`src/rtl/pe_client_pkg.sv`:
```
// Shared constants for the Hoplite PE client: packet address field placement.
// The X field sits at ADDR_LSB and the Y field sits directly above it.
package pe_client_pkg;

   localparam int unsigned ADDR_LSB = 0;

endpackage

```
`src/rtl/pe_fifo.sv`:
```
// Circular-buffer FIFO for PE injection; DEPTH must be a power of 2 so pointers wrap naturally.
module pe_fifo #(
   parameter int unsigned W     = 32,
   parameter int unsigned DEPTH = 4
) (
   input  logic                       clk,
   input  logic                       rst,
   input  logic                       push,
   input  logic                       pop,
   input  logic [W-1:0]               din,
   output logic [W-1:0]               dout,
   output logic                       full,
   output logic                       empty,
   output logic [$clog2(DEPTH):0]     cnt
);

   localparam int unsigned AW = $clog2(DEPTH);
   localparam int unsigned CW = AW + 1;

   logic [W-1:0]  mem [DEPTH];
   logic [AW-1:0] rd_ptr_q, wr_ptr_q;
   logic [CW-1:0] cnt_q;
   logic          do_push, do_pop;

   assign full    = (cnt_q == CW'(DEPTH));
   assign empty   = (cnt_q == '0);
   assign do_push = push & ~full;
   assign do_pop  = pop & ~empty;
   assign dout    = mem[rd_ptr_q];
   assign cnt     = cnt_q;

   // Storage is not reset; occupancy alone defines what is valid.
   always_ff @(posedge clk) begin
      if (do_push) mem[wr_ptr_q] <= din;
   end

   always_ff @(posedge clk or negedge rst) begin
      if (!rst) begin
         rd_ptr_q <= '0;
         wr_ptr_q <= '0;
         cnt_q    <= '0;
      end else begin
         if (do_push) wr_ptr_q <= wr_ptr_q + AW'(1);
         if (do_pop)  rd_ptr_q <= rd_ptr_q + AW'(1);
         unique case ({do_push, do_pop})
            2'b10:   cnt_q <= cnt_q + CW'(1);
            2'b01:   cnt_q <= cnt_q - CW'(1);
            default: cnt_q <= cnt_q;
         endcase
      end
   end

endmodule

```
`src/rtl/pe_client.sv`:
```
// PE-side Hoplite network interface: injection FIFO with grant retry, plus ejection register.
// Optional feature macro: PE_LOOPBACK_EN (self-addressed head bypasses the switch into ejection).
module pe_client
   import pe_client_pkg::*;
#(
   parameter int unsigned P_W   = 32,
   parameter int unsigned X_AW  = 2,
   parameter int unsigned Y_AW  = 2,
   parameter int unsigned X_POS = 0,
   parameter int unsigned Y_POS = 0,
   parameter int unsigned DEPTH = 4
) (
   input  logic                       clk,
   input  logic                       rst,
   input  logic [P_W-1:0]             pe_pkt,
   input  logic                       pe_vld,
   output logic                       pe_rdy,
   output logic [P_W-1:0]             sw_pkt,
   output logic                       sw_vld,
   input  logic                       sw_rdy,
   input  logic [P_W-1:0]             ej_in_pkt,
   input  logic                       ej_in_vld,
   output logic [P_W-1:0]             ej_pkt,
   output logic                       ej_vld,
   output logic [$clog2(DEPTH):0]     fifo_cnt
);

`ifdef PE_LOOPBACK_EN
   localparam logic LB_EN = 1'b1;
`else
   localparam logic LB_EN = 1'b0;
`endif

   localparam int unsigned YLSB = ADDR_LSB + X_AW;

   logic [P_W-1:0] head;
   logic           full, empty;
   logic           self_addr, lb_head, lb_pop, pop, push;
   logic [P_W-1:0] ej_pkt_q;
   logic           ej_vld_q;

   assign self_addr = (head[ADDR_LSB +: X_AW] == X_AW'(X_POS)) &&
                      (head[YLSB +: Y_AW] == Y_AW'(Y_POS));
   assign lb_head   = LB_EN & ~empty & self_addr;

   assign pe_rdy = ~full;
   assign push   = pe_vld & ~full;
   assign sw_vld = ~empty & ~lb_head;
   assign sw_pkt = sw_vld ? head : '0;
   // Network ejection has priority over the loopback path for the single ejection register.
   assign lb_pop = lb_head & ~ej_in_vld;
   assign pop    = (sw_vld & sw_rdy) | lb_pop;

   pe_fifo #(
      .W     (P_W),
      .DEPTH (DEPTH)
   ) u_fifo (
      .clk   (clk),
      .rst   (rst),
      .push  (push),
      .pop   (pop),
      .din   (pe_pkt),
      .dout  (head),
      .full  (full),
      .empty (empty),
      .cnt   (fifo_cnt)
   );

   always_ff @(posedge clk or negedge rst) begin
      if (!rst) begin
         ej_pkt_q <= '0;
         ej_vld_q <= 1'b0;
      end else if (ej_in_vld) begin
         ej_pkt_q <= ej_in_pkt;
         ej_vld_q <= 1'b1;
      end else if (lb_pop) begin
         ej_pkt_q <= head;
         ej_vld_q <= 1'b1;
      end else begin
         ej_vld_q <= 1'b0;
      end
   end

   assign ej_pkt = ej_pkt_q;
   assign ej_vld = ej_vld_q;

endmodule

```
`config.mk`:
```
export PLATFORM = ihp-sg13g2
export DESIGN_NAME = pe_client
export DESIGN_NICKNAME = d
export VERILOG_FILES = /design/src/rtl/pe_client_pkg.sv /design/src/rtl/pe_fifo.sv /design/src/rtl/pe_client.sv
export SDC_FILE = /design/constraint.sdc
export NUM_CORES = 1
export LEC_CHECK = 0
export ABC_AREA = 0
export BUFFER_PORTS_ARGS = -buffer_cell sg13g2_buf_2
export CORE_MARGIN = 25
export CORE_UTILIZATION = 55
export DETAILED_ROUTE_END_ITERATION = 10
export HOLD_SLACK_MARGIN = 0.1
export PLACE_DENSITY = 0.91
export SETUP_SLACK_MARGIN = 0.5
export SLEW_MARGIN = 20
export SYNTH_ARGS = -nofsm -noshare
export SYNTH_HDL_FRONTEND = slang
export SYNTH_SLANG_ARGS = --single-unit
export TNS_END_PERCENT = 100
```
`constraint.sdc`:
```
create_clock -name clk -period 1.28 [get_ports clk]
set_input_delay 0.256 -clock clk [delete_from_list [all_inputs] [get_ports clk]]
set_output_delay 0.256 -clock clk [all_outputs]
set_load 0.005 [all_outputs]
```
==> results.py, run 1 <==
metrics = {
    "min_path": {
        "holdPathStages": 2,
        "hp-class": "input pin to register",
    },
    "finish": {
        "antenna_cells": 0,
        "final_common_cell": "mux2_1",
        "layout_common_cells": "mux2_1 (159), dfrbpq_1 (140), tiehi (128), buf_2 (122), buf_8 (81)",
        "area_growth_pct": 52.1,
        "fillers": 571,
        "final_core_util_pct": 85.2,
        "nets": 1009,
        "layout-drive-gt1-share_pct": 33.4,
    },
    "outcome": {
        "violations": "max-fanout violations, negative setup slack",
        "status": "finished with violations",
    },
    "timing": {
        "fin_crit_ns": 1.48,
        "maxSlewViolCount": 0,
        "setup_tns_ns": -5.11,
        "grt_setup_unrepaired": "yes",
        "finalHoldViolations": 0,
        "fin_skew_ns": 0.0123,
        "max_slew_margin_pct": 88.8,
        "fin_crit_sh_pct": 116,
        "max_freq_mhz": 675,
        "finalSetupViolCount": 40,
        "drv_fanout": 1,
        "layout_setup_ws_ns": -0.202,
        "tightestPinTransition_ns": 0.280,
    },
    "pwr": {
        "power_uw": 25900,
        "p_clk_share_pct": 22.0,
        "p_int_uw": 19600,
        "power.density_nw_per_um2": 1250,
        "pwr-share-seq_pct": 43.2,
        "p_leak_uw": 0.502,
        "power_frac_comb_pct": 34.8,
        "ir_worst_vdd_v": 0.0371,
        "p_sw_share_pct": 24.4,
        "p_sw_uw": 6320,
    },
    "clock_network": {
        "clock_sinks": 168,
        "clk_path_buf_depth": 3,
        "path_clk_slew_ns": 0.03,
        "cts_buffers": 49,
        "cts_root_buf": "buf_8",
        "cts_tree": "built",
        "h-tree-depth": 5,
        "clk_latency_ns": 0.38,
    },
    "logic_synthesis": {
        "ys_ff_latch": 168,
        "yosysSeqAreaShare_pct": 60.6,
        "synth_cell_types": 28,
        "syn_inst": 467,
        "synth_area_per_cell_um2": 29.1,
        "syn_area_um2": 13600,
        "ys_dominant_reg_cell": "dfrbpq_1",
        "ys_warn_count": 1,
    },
    "global_routing": {
        "grt_pass1_vias": 5934,
        "grtUsageTotal_pct": 10.7,
        "gr-total-overflow": 0,
        "grt_pass1_wl_um": 50400,
        "antenna_found_initial": 0,
        "grt_max_degree": 17,
    },
    "die": {
        "row_count": 41,
        "io_pins": 139,
        "start_util_pct": 56.0,
        "die_x_um": 207,
        "dieArea_um2": 42900,
        "coreArea_um2": 24300,
        "well_tap_count": 0,
        "die_y_um": 207,
    },
    "route": {
        "detail_route.first_pass.iterations": 5,
        "dr.first_iter.drc_count": 585,
        "vias": 6271,
        "vias_per_cell": 6.63,
        "antenna_left": 0,
        "drc_errors": 0,
        "wire_per_inst_um": 45.4,
        "wl_um": 42900,
    },
    "placement": {
        "port-buffer-count": 138,
        "dpl_worst_slack_ns": 0.0382,
        "dpl.hpwl_um": 20000,
        "gp_congestion": 0.604,
    },
    "worst_setup_path": {
        "startpoint": "u_fifo.rd_ptr_q[0]",
        "worstSetupPathType": "register to output pin",
        "end_kind": "output pin",
        "critPathCapture": "sw_pkt[7]",
        "timing.reg2reg.setup_slack_ns": -0.06,
        "r2r.worst_path.cells": 9,
        "cp_max_fo": 5,
        "cp-start-kind": "register",
        "cp.arrival_ns": 1.23,
        "reg2reg_to": "u_fifo.mem[0][2]",
        "required_ns": 1.02,
        "timing.rr.start": "u_fifo.cnt[2]",
    },
    "run": {
        "drv_cap": 0,
    },
}
[worst min path at each step]
stage	start	endpoint	slack [ns]
after floorplan	ej_in_vld	ej_vld	0.29
after global placement	ej_pkt[12]	ej_pkt[12]	0.31
after detailed placement	ej_pkt[27]	ej_pkt[27]	0.31
after CTS	pe_pkt[24]	u_fifo.mem[1][24]	0.10
after global routing	pe_pkt[2]	u_fifo.mem[3][2]	0.09
final	pe_pkt[30]	u_fifo.mem[2][30]	0.11
[worst max-delay path, stage by stage (launching register included)]
cell and delay (ns):
dfrbpq_2 0.20, buf_8 0.10, buf_4 0.11, mux4_1 0.24, nor2b_2 0.10, buf_2 0.09
[per-stage QoR]
step,std cells,hold WS (ns),area [um^2]
finish,946,0.110,20700
global route,946,0.0913,20700
CTS,912,0.101,19600
detailed placement,750,0.309,16000
global placement,750,0.308,16000
floorplan,594,0.288,14700
[cells by family (layout without fill, tap and decap cells)]
family          count (synthesis)  after routing  share of synthesized area (%)
compound gates                  7              7                          0.467
xor+xnor                        4              4                          0.427
buf+inv                        37            389                           3.93
flops                         168            168                           60.6
mux                           193            193                           30.5
other cells                     1            128                         0.0534
simple gates                   57             57                           4.03
[power by group through the flow]
stage          Sequential (uW)  Combinational (uW)  Clock [uW]
2_1_floorplan            10700                4770           0
3_3_place_gp             10900                6210           0
3_5_place_dp             11000                6370           0
4_1_cts                  11000                7580        5480
5_1_grt                  11300                9380        5910
6_report                 11200                9010        5700
[Yosys cell counts, types with 2 or more instances]
cell type	count	share of area, %
buf_2	7	0.47
a21oi_1	4	0.27
nor2b_1	34	2.3
inv_1	3	0.12
mux2_1	159	21
nand2b_1	4	0.27
xnor2_1	3	0.32
buf_1	12	0.64
o21ai_1	3	0.20
nand2_1	6	0.32
mux4_1	32	9.0
nand3_1	2	0.13
nand3b_1	2	0.19
mux2_2	2	0.29
buf_8	13	2.3
dfrbpq_1	168	61
nor3_2	2	0.24
[registers in the layout, indices dropped and copies added, names as in the netlist]
name / count
u_fifo.cnt: 3
u_fifo.wr_ptr_q: 2
ej_pkt: 32
u_fifo.rd_ptr_q: 2
ej_vld: 1
u_fifo.mem: 128
[per-layer routing]
| layer | vias to the layer above | global-route usage, % | routed length [um] |
|---|---|---|---|
| Metal2 | 3191 | 28.8 | 22500 |
| Metal4 | 14 | 0.529 | 3960 |
| Metal5 | - | 0 | 93 |
| Metal3 | 380 | 15.3 | 16400 |
| Metal1 | 2686 | - | - |
[cell type report]
type / instances / area [um^2] / share of cell area [%]
clock buffer: 49 / 1500 / 7.28
clock inverter: 8 / 43.5 / 0.211
inverter: 3 / 23.6 / 0.114
multi-input combinational: 261 / 4930 / 23.8
sequential: 168 / 8280 / 40.1
tie: 128 / 929 / 4.50
timing repair buffer: 329 / 4960 / 24.0
[what timing repair did]
action / CTS / global route
setup endpoints to repair: 204 / 203
gates resized for setup: 77 / 89
pin swaps: 3 / 10
gates cloned: 0 / 0
endpoints found under the hold margin: 90 / 8
hold buffers: 57 / 3
setup buffers: 48 / 31
No activity file was read; power rests on OpenSTA's default activity.
==> run 2, diff against run 1 <==
--- a/config.mk
+++ b/config.mk
@@ -7,7 +7,6 @@
 export LEC_CHECK = 0
 export ABC_AREA = 0
 export BUFFER_PORTS_ARGS = -buffer_cell sg13g2_buf_2
-export CORE_MARGIN = 25
 export CORE_UTILIZATION = 55
 export DETAILED_ROUTE_END_ITERATION = 10
 export HOLD_SLACK_MARGIN = 0.1
@@ -16,5 +15,6 @@
 export SLEW_MARGIN = 20
 export SYNTH_ARGS = -nofsm -noshare
 export SYNTH_HDL_FRONTEND = slang
+export SYNTH_HIERARCHICAL = 1
 export SYNTH_SLANG_ARGS = --single-unit
 export TNS_END_PERCENT = 100
==> run 2 against run 1 <==
Effect of this change: the flow still finishes with violations (max-fanout violations, negative setup slack); non-clock buffer count shrank 17; synthesized area up 1.2%; design area is 1.0% lower; clock skew shrank 0.0071 ns; utilization shrank 1.4 points; critical endpoint is now sw_pkt[1]; setup slack better by 0.052 ns; sequential share of layout area grew 0.39 points; die area decreased by 13%; register-to-register slack worse by 0.03 ns; sequential cell count did not move; maximum frequency rose by 3.6%.
==> results.py, run 2 <==
metrics = {
    "timing": {
        "fin_crit_sh_pct": 112,
        "maxSlewViolCount": 0,
        "drv_fanout": 1,
        "fin_skew_ns": 0.00527,
        "fin_crit_ns": 1.43,
        "layout_setup_ws_ns": -0.150,
        "max_slew_margin_pct": 89.7,
        "max_freq_mhz": 699,
        "grt_setup_unrepaired": "yes",
        "tightestPinTransition_ns": 0.259,
        "finalHoldViolations": 0,
        "finalSetupViolCount": 157,
        "setup_tns_ns": -8.99,
    },
    "min_path": {
        "holdPathStages": 2,
        "hp-start": "pe_pkt[0]",
        "hold_end": "u_fifo/mem[0][0]",
        "hp-class": "input pin to register",
    },
    "finish": {
        "nets": 995,
        "regMostFlops": "u_fifo/mem",
        "layout_common_cells": "mux2_1 (157), dfrbpq_1 (142), buf_2 (133), tiehi (128), buf_8 (74)",
        "antenna_cells": 0,
        "fillers": 669,
        "final_common_cell": "mux2_1",
        "fin_area_um2": 20500,
        "largest_reg_flops": 128,
        "layout-drive-gt1-share_pct": 33.9,
        "area_growth_pct": 48.8,
    },
    "pwr": {
        "p_sw_uw": 5790,
        "pwr-share-seq_pct": 43.8,
        "p_int_uw": 19800,
        "p_sw_share_pct": 22.6,
        "p_leak_uw": 0.502,
        "power_frac_comb_pct": 34.4,
        "power_uw": 25600,
        "ir_worst_vdd_v": 0.0124,
        "p_clk_share_pct": 21.7,
        "power.density_nw_per_um2": 1250,
    },
    "global_routing": {
        "grt_pass1_vias": 5857,
        "grt_max_degree": 17,
        "gr-total-overflow": 0,
        "grt_pass1_wl_um": 46000,
        "grtUsageTotal_pct": 11.1,
        "antenna_found_initial": 0,
    },
    "logic_synthesis": {
        "synth.most_common_cell": "dfrbpq_1",
        "synth_top_area_share_pct": 59.9,
        "synth_area_per_cell_um2": 29.1,
        "yosys.area.top_type": "dfrbpq_1",
        "ys_warn_count": 4,
        "ys_dominant_reg_cell": "dfrbpq_1",
        "synth_top_cells_by_area": "dfrbpq_1 (60%), mux2_1 (21%), mux4_1 (8.9%), nor2b_1 (2.4%), buf_16 (1.6%)",
        "syn_inst": 472,
        "synthTopCellsByCount": "dfrbpq_1 (168), mux2_1 (157), nor2b_1 (36), mux4_1 (32), buf_4 (9)",
        "syn_area_um2": 13700,
        "yosysSeqAreaShare_pct": 59.9,
        "ys_ff_latch": 168,
        "synth_cell_types": 28,
    },
    "worst_setup_path": {
        "cp-start-kind": "register",
        "timing.rr.start": "u_fifo/cnt[1]",
        "cp.arrival_ns": 1.17,
        "worstSetupPathType": "register to output pin",
        "r2r.worst_path.cells": 12,
        "timing.reg2reg.setup_slack_ns": -0.09,
        "required_ns": 1.02,
        "cp_max_fo": 6,
        "end_kind": "output pin",
        "reg2reg_to": "u_fifo/cnt[1]",
    },
    "run": {
        "drv_cap": 0,
    },
    "route": {
        "vias": 5570,
        "dr.first_iter.drc_count": 375,
        "vias_per_cell": 5.97,
        "drc_errors": 0,
        "detail_route.first_pass.iterations": 4,
        "antenna_left": 0,
        "wl_um": 33300,
        "wire_per_inst_um": 35.7,
    },
    "clock_network": {
        "cts_tree": "built",
        "cts_root_buf": "buf_8",
        "h-tree-depth": 5,
        "cts_buffers": 49,
        "clock_sinks": 168,
        "clk_path_buf_depth": 3,
        "path_clk_slew_ns": 0.03,
        "clk_latency_ns": 0.37,
    },
    "die": {
        "well_tap_count": 0,
        "io_pins": 139,
        "die_x_um": 193,
        "dieArea_um2": 37300,
        "coreArea_um2": 24400,
        "die_y_um": 193,
        "row_count": 41,
        "start_util_pct": 56.3,
    },
    "outcome": {
        "violations": "max-fanout violations, negative setup slack",
        "status": "finished with violations",
    },
    "placement": {
        "gp_congestion": 0.540,
        "placed_area_um2": 16100,
        "port-buffer-count": 138,
        "dpl.hpwl_um": 18300,
    },
}
run 2: logic make-up (layout without fill, tap and decap cells):
family	after synthesis	in the layout	synth area share, %
multiplexers	193	193	30.2
flip-flops	168	168	59.9
AND/OR/NAND/NOR	59	59	4.05
buffers and inverters	40	374	4.98
AO/OA/AOI/OAI	7	7	0.462
XOR/XNOR	4	4	0.422
other	1	128	0.0528
run 2: final cells by class:
| cell class | count | area, um^2 | area share, % |
|---|---|---|---|
| Inverter | 4 | 65.3 | 0.319 |
| Timing Repair Buffer | 312 | 4700 | 23.0 |
| Sequential cell | 168 | 8280 | 40.5 |
| Multi-Input combinational cell | 263 | 4930 | 24.1 |
| Clock buffer | 50 | 1510 | 7.39 |
| Tie cell | 128 | 929 | 4.54 |
| Clock inverter | 8 | 43.5 | 0.213 |
run 2: power groups by stage:
stage	Clock [uW]	Sequential, uW	Combinational [uW]
global placement	0	10900	6390
CTS	5490	11000	8130
finish	5560	11200	8800
floorplan	0	10700	4910
global route	5810	11300	9310
detailed placement	0	11100	6540
run 2: metrics by stage:
step | util (%) | setup slack [ns] | hold WS (ns) | std cells
2_1_floorplan | - | -0.117 | 0.288 | 599
3_3_place_gp | 65.8 | 0.0121 | 0.308 | 758
3_5_place_dp | 65.8 | -0.0126 | 0.309 | 758
4_1_cts | 81.8 | -0.157 | 0.102 | 917
5_1_grt | 83.8 | -0.230 | 0.103 | 933
6_report | 83.8 | -0.150 | 0.114 | 933
run 2: worst max-delay path by stage:
stage,start,endpoint,slack [ns],cells past startpoint
floorplan,u_fifo/cnt[0],u_fifo/mem[0][0],-0.12,10
global placement,pe_vld,u_fifo/mem[1][23],0.01,8
detailed placement,pe_vld,u_fifo/mem[1][13],-0.01,8
CTS,u_fifo/rd_ptr_q[0],sw_pkt[24],-0.16,5
global route,u_fifo/rd_ptr_q[0],sw_pkt[3],-0.23,5
finish,u_fifo/rd_ptr_q[0],sw_pkt[1],-0.15,5
run 2: timing repair:
item,4_1_cts,5_1_grt
gates cloned,0,0
gates resized for setup,118,53
pin swaps,8,7
setup buffers,41,16
hold buffers,60,0
endpoints found under the hold margin,114,0
endpoints found under the setup margin,205,205
run 2: worst max-delay path, stage by stage (launching register included):
cell	delay [ns]
dfrbpq_2	0.21
buf_16	0.10
buf_8	0.08
mux4_1	0.24
nor2b_2	0.10
buf_2	0.08
run 2: metal layers:
metal	wire length [um]	track usage, %	vias to the layer above
Metal3	12200	15.0	168
Metal1	-	-	2674
Metal4	1500	0.263	0
Metal5	0	0	-
Metal2	19600	30.8	2728
==> run 3, diff against run 2 <==
--- a/config.mk
+++ b/config.mk
@@ -10,7 +10,7 @@
 export CORE_UTILIZATION = 55
 export DETAILED_ROUTE_END_ITERATION = 10
 export HOLD_SLACK_MARGIN = 0.1
-export PLACE_DENSITY = 0.91
+export PLACE_DENSITY_LB_ADDON = 0.1
 export SETUP_SLACK_MARGIN = 0.5
 export SLEW_MARGIN = 20
 export SYNTH_ARGS = -nofsm -noshare
==> run 3 against run 2 <==
Effect of this change: the flow still finishes with violations (max-fanout violations, negative setup slack); register-to-register slack got worse by 0.04 ns; largest power group unchanged; setup slack lost 0.032 ns; hold slack worse by 0.00080 ns; clock skew is 0.0010 ns lower; critical path type unchanged; maximum frequency shrank 2.2%; sequential share of layout area is 0.59 points lower; sequential power is essentially flat.
==> results.py, run 3 (synthesis gave the netlist of run 2 again) <==
metrics = {
    "worst_setup_path": {
        "cp-start-kind": "register",
        "crit_chain": "buf_8 -> nor3_2 -> buf_8 -> buf_16 -> nor2b_1 -> buf_2",
        "r2r.worst_path.cells": 12,
        "timing.rr.start": "u_fifo/cnt[1]",
        "cp_max_fo": 8,
        "path_buf_inv": 4,
        "worstSetupPathType": "register to output pin",
        "cpMaxStageDelayCell": "dfrbpq_2",
        "end_kind": "output pin",
        "required_ns": 1.02,
        "cp.arrival_ns": 1.21,
        "cp_slowest_stage_delay_ns": 0.20,
        "cpMostUsedCell": "buf_8",
        "reg2reg_to": "u_fifo/mem[2][22]",
        "cpLargestDelayFamily": "buffers and inverters",
        "startpoint": "u_fifo/cnt[0]",
        "timing.reg2reg.setup_slack_ns": -0.13,
    },
    "die": {
        "well_tap_count": 0,
        "die_x_um": 193,
        "start_util_pct": 56.3,
        "row_count": 41,
        "die_y_um": 193,
        "io_pins": 139,
        "dieArea_um2": 37300,
        "coreArea_um2": 24400,
    },
    "finish": {
        "fillers": 655,
        "fin_area_um2": 20700,
        "nets": 1009,
        "layout-drive-gt1-share_pct": 35.5,
        "antenna_cells": 0,
        "layout_common_cells": "mux2_1 (157), dfrbpq_1 (146), buf_2 (141), tiehi (128), buf_8 (71)",
        "largest_reg_flops": 128,
        "layout.cells.non_filler": 946,
        "final_core_util_pct": 85.0,
        "final_common_cell": "mux2_1",
        "regArea_um2": 8270,
        "regMostFlops": "u_fifo/mem",
        "area_growth_pct": 50.9,
        "multi_input_area_um2": 4990,
    },
    "clock_network": {
        "cts_root_buf": "buf_8",
        "path_clk_slew_ns": 0.03,
        "clock_sinks": 168,
        "clk_latency_ns": 0.37,
        "h-tree-depth": 5,
        "cts_tree": "built",
        "clk_path_buf_depth": 3,
        "cts_buffers": 49,
    },
    "outcome": {
        "violations": "max-fanout violations, negative setup slack",
        "status": "finished with violations",
    },
    "min_path": {
        "holdPathStages": 2,
        "hp-class": "input pin to register",
        "hold_end": "u_fifo/mem[2][9]",
        "hp-start": "pe_pkt[9]",
    },
    "route": {
        "wire_per_inst_um": 31.9,
        "drc_errors": 0,
        "vias_per_cell": 5.58,
        "detail_route.first_pass.iterations": 4,
        "vias": 5274,
        "dr.first_iter.drc_count": 226,
        "antenna_left": 0,
        "wl_um": 30200,
    },
    "timing": {
        "tightestPinTransition_ns": 0.238,
        "setup_tns_ns": -16.99,
        "drv_fanout": 1,
        "max_freq_mhz": 684,
        "max_slew_margin_pct": 90.5,
        "finalSetupViolCount": 164,
        "fin_crit_sh_pct": 114,
        "grt_setup_unrepaired": "yes",
        "fin_skew_ns": 0.00426,
        "fin_crit_ns": 1.46,
        "maxSlewViolCount": 0,
        "layout_setup_ws_ns": -0.182,
        "finalHoldViolations": 0,
    },
    "pwr": {
        "ir_worst_vdd_v": 0.0117,
        "p_leak_uw": 0.488,
        "power.density_nw_per_um2": 1240,
    },
    "placement": {
        "placed_area_um2": 16100,
        "place_inst": 764,
        "dpl.hpwl_um": 17600,
        "port-buffer-count": 138,
        "gp_congestion": 0.577,
    },
    "global_routing": {
        "antenna_found_initial": 0,
        "grtUsageTotal_pct": 9.69,
        "grt_max_degree": 17,
        "grt_pass1_vias": 5643,
        "grt_pass1_wl_um": 40800,
        "gr-total-overflow": 0,
    },
    "run": {
        "drv_cap": 0,
    },
}
[run 3: worst reg2reg max path: stages, from the launching register on]
cell,delay [ns]
dfrbpq_2,0.19
buf_1,0.07
buf_2,0.07
nor2_2,0.03
and2_2,0.10
buf_2,0.08
buf_8,0.09
buf_2,0.09
nor3_2,0.12
buf_2,0.12
buf_8,0.09
buf_16,0.08
mux2_1,0.16
[run 3: worst max-delay path by stage]
stage / end / slack, ns / cells after the start
2_1_floorplan: u_fifo/mem[0][0] / -0.12 / 10
3_3_place_gp: u_fifo/mem[0][14] / -0.008 / 8
3_5_place_dp: u_fifo/mem[0][28] / -0.0006 / 8
4_1_cts: sw_pkt[30] / -0.16 / 5
5_1_grt: sw_pkt[17] / -0.26 / 6
6_report: sw_pkt[17] / -0.18 / 6
[run 3: cell type report]
cell class,instances,area share (%)
flip-flops and latches,168,39.9
clock buffers,49,7.25
clock inverters,8,0.210
tie cells,128,4.48
repair buffers,326,23.8
inverters,4,0.350
multi-input cells,263,24.0
[run 3: power breakdown]
| part | switching, uW | internal (uW) | total (uW) |
|---|---|---|---|
| Clock | 1790 | 3730 | 5510 |
| Sequential | 900 | 10200 | 11100 |
| Combinational | 2910 | 6260 | 9170 |
[run 3: routing by layer]
layer	up-vias	routed length, um	GRT usage, %	share of wire (%)
Metal1	2696	-	-	-
Metal2	2463	17700	25.2	59
Metal3	115	11700	14.6	39
Metal4	0	812	0.0598	2.7
Metal5	-	0	0	0
[run 3: through the flow]
stage | setup WS (ns) | total power, uW | hold WS (ns)
CTS | -0.160 | 24700 | 0.100
floorplan | -0.117 | 15600 | 0.288
detailed placement | -0.000585 | 17600 | 0.309
global placement | -0.00848 | 17400 | 0.308
global route | -0.259 | 26700 | 0.103
finish | -0.182 | 25800 | 0.113
[run 3: repair_timing]
action / CTS / global route
hold buffers: 61 / 1
resized for setup: 112 / 76
hold endpoints to repair: 112 / 1
endpoints found under the setup margin: 205 / 205
pin swaps: 8 / 5
setup buffers: 38 / 25
gates cloned: 0 / 0
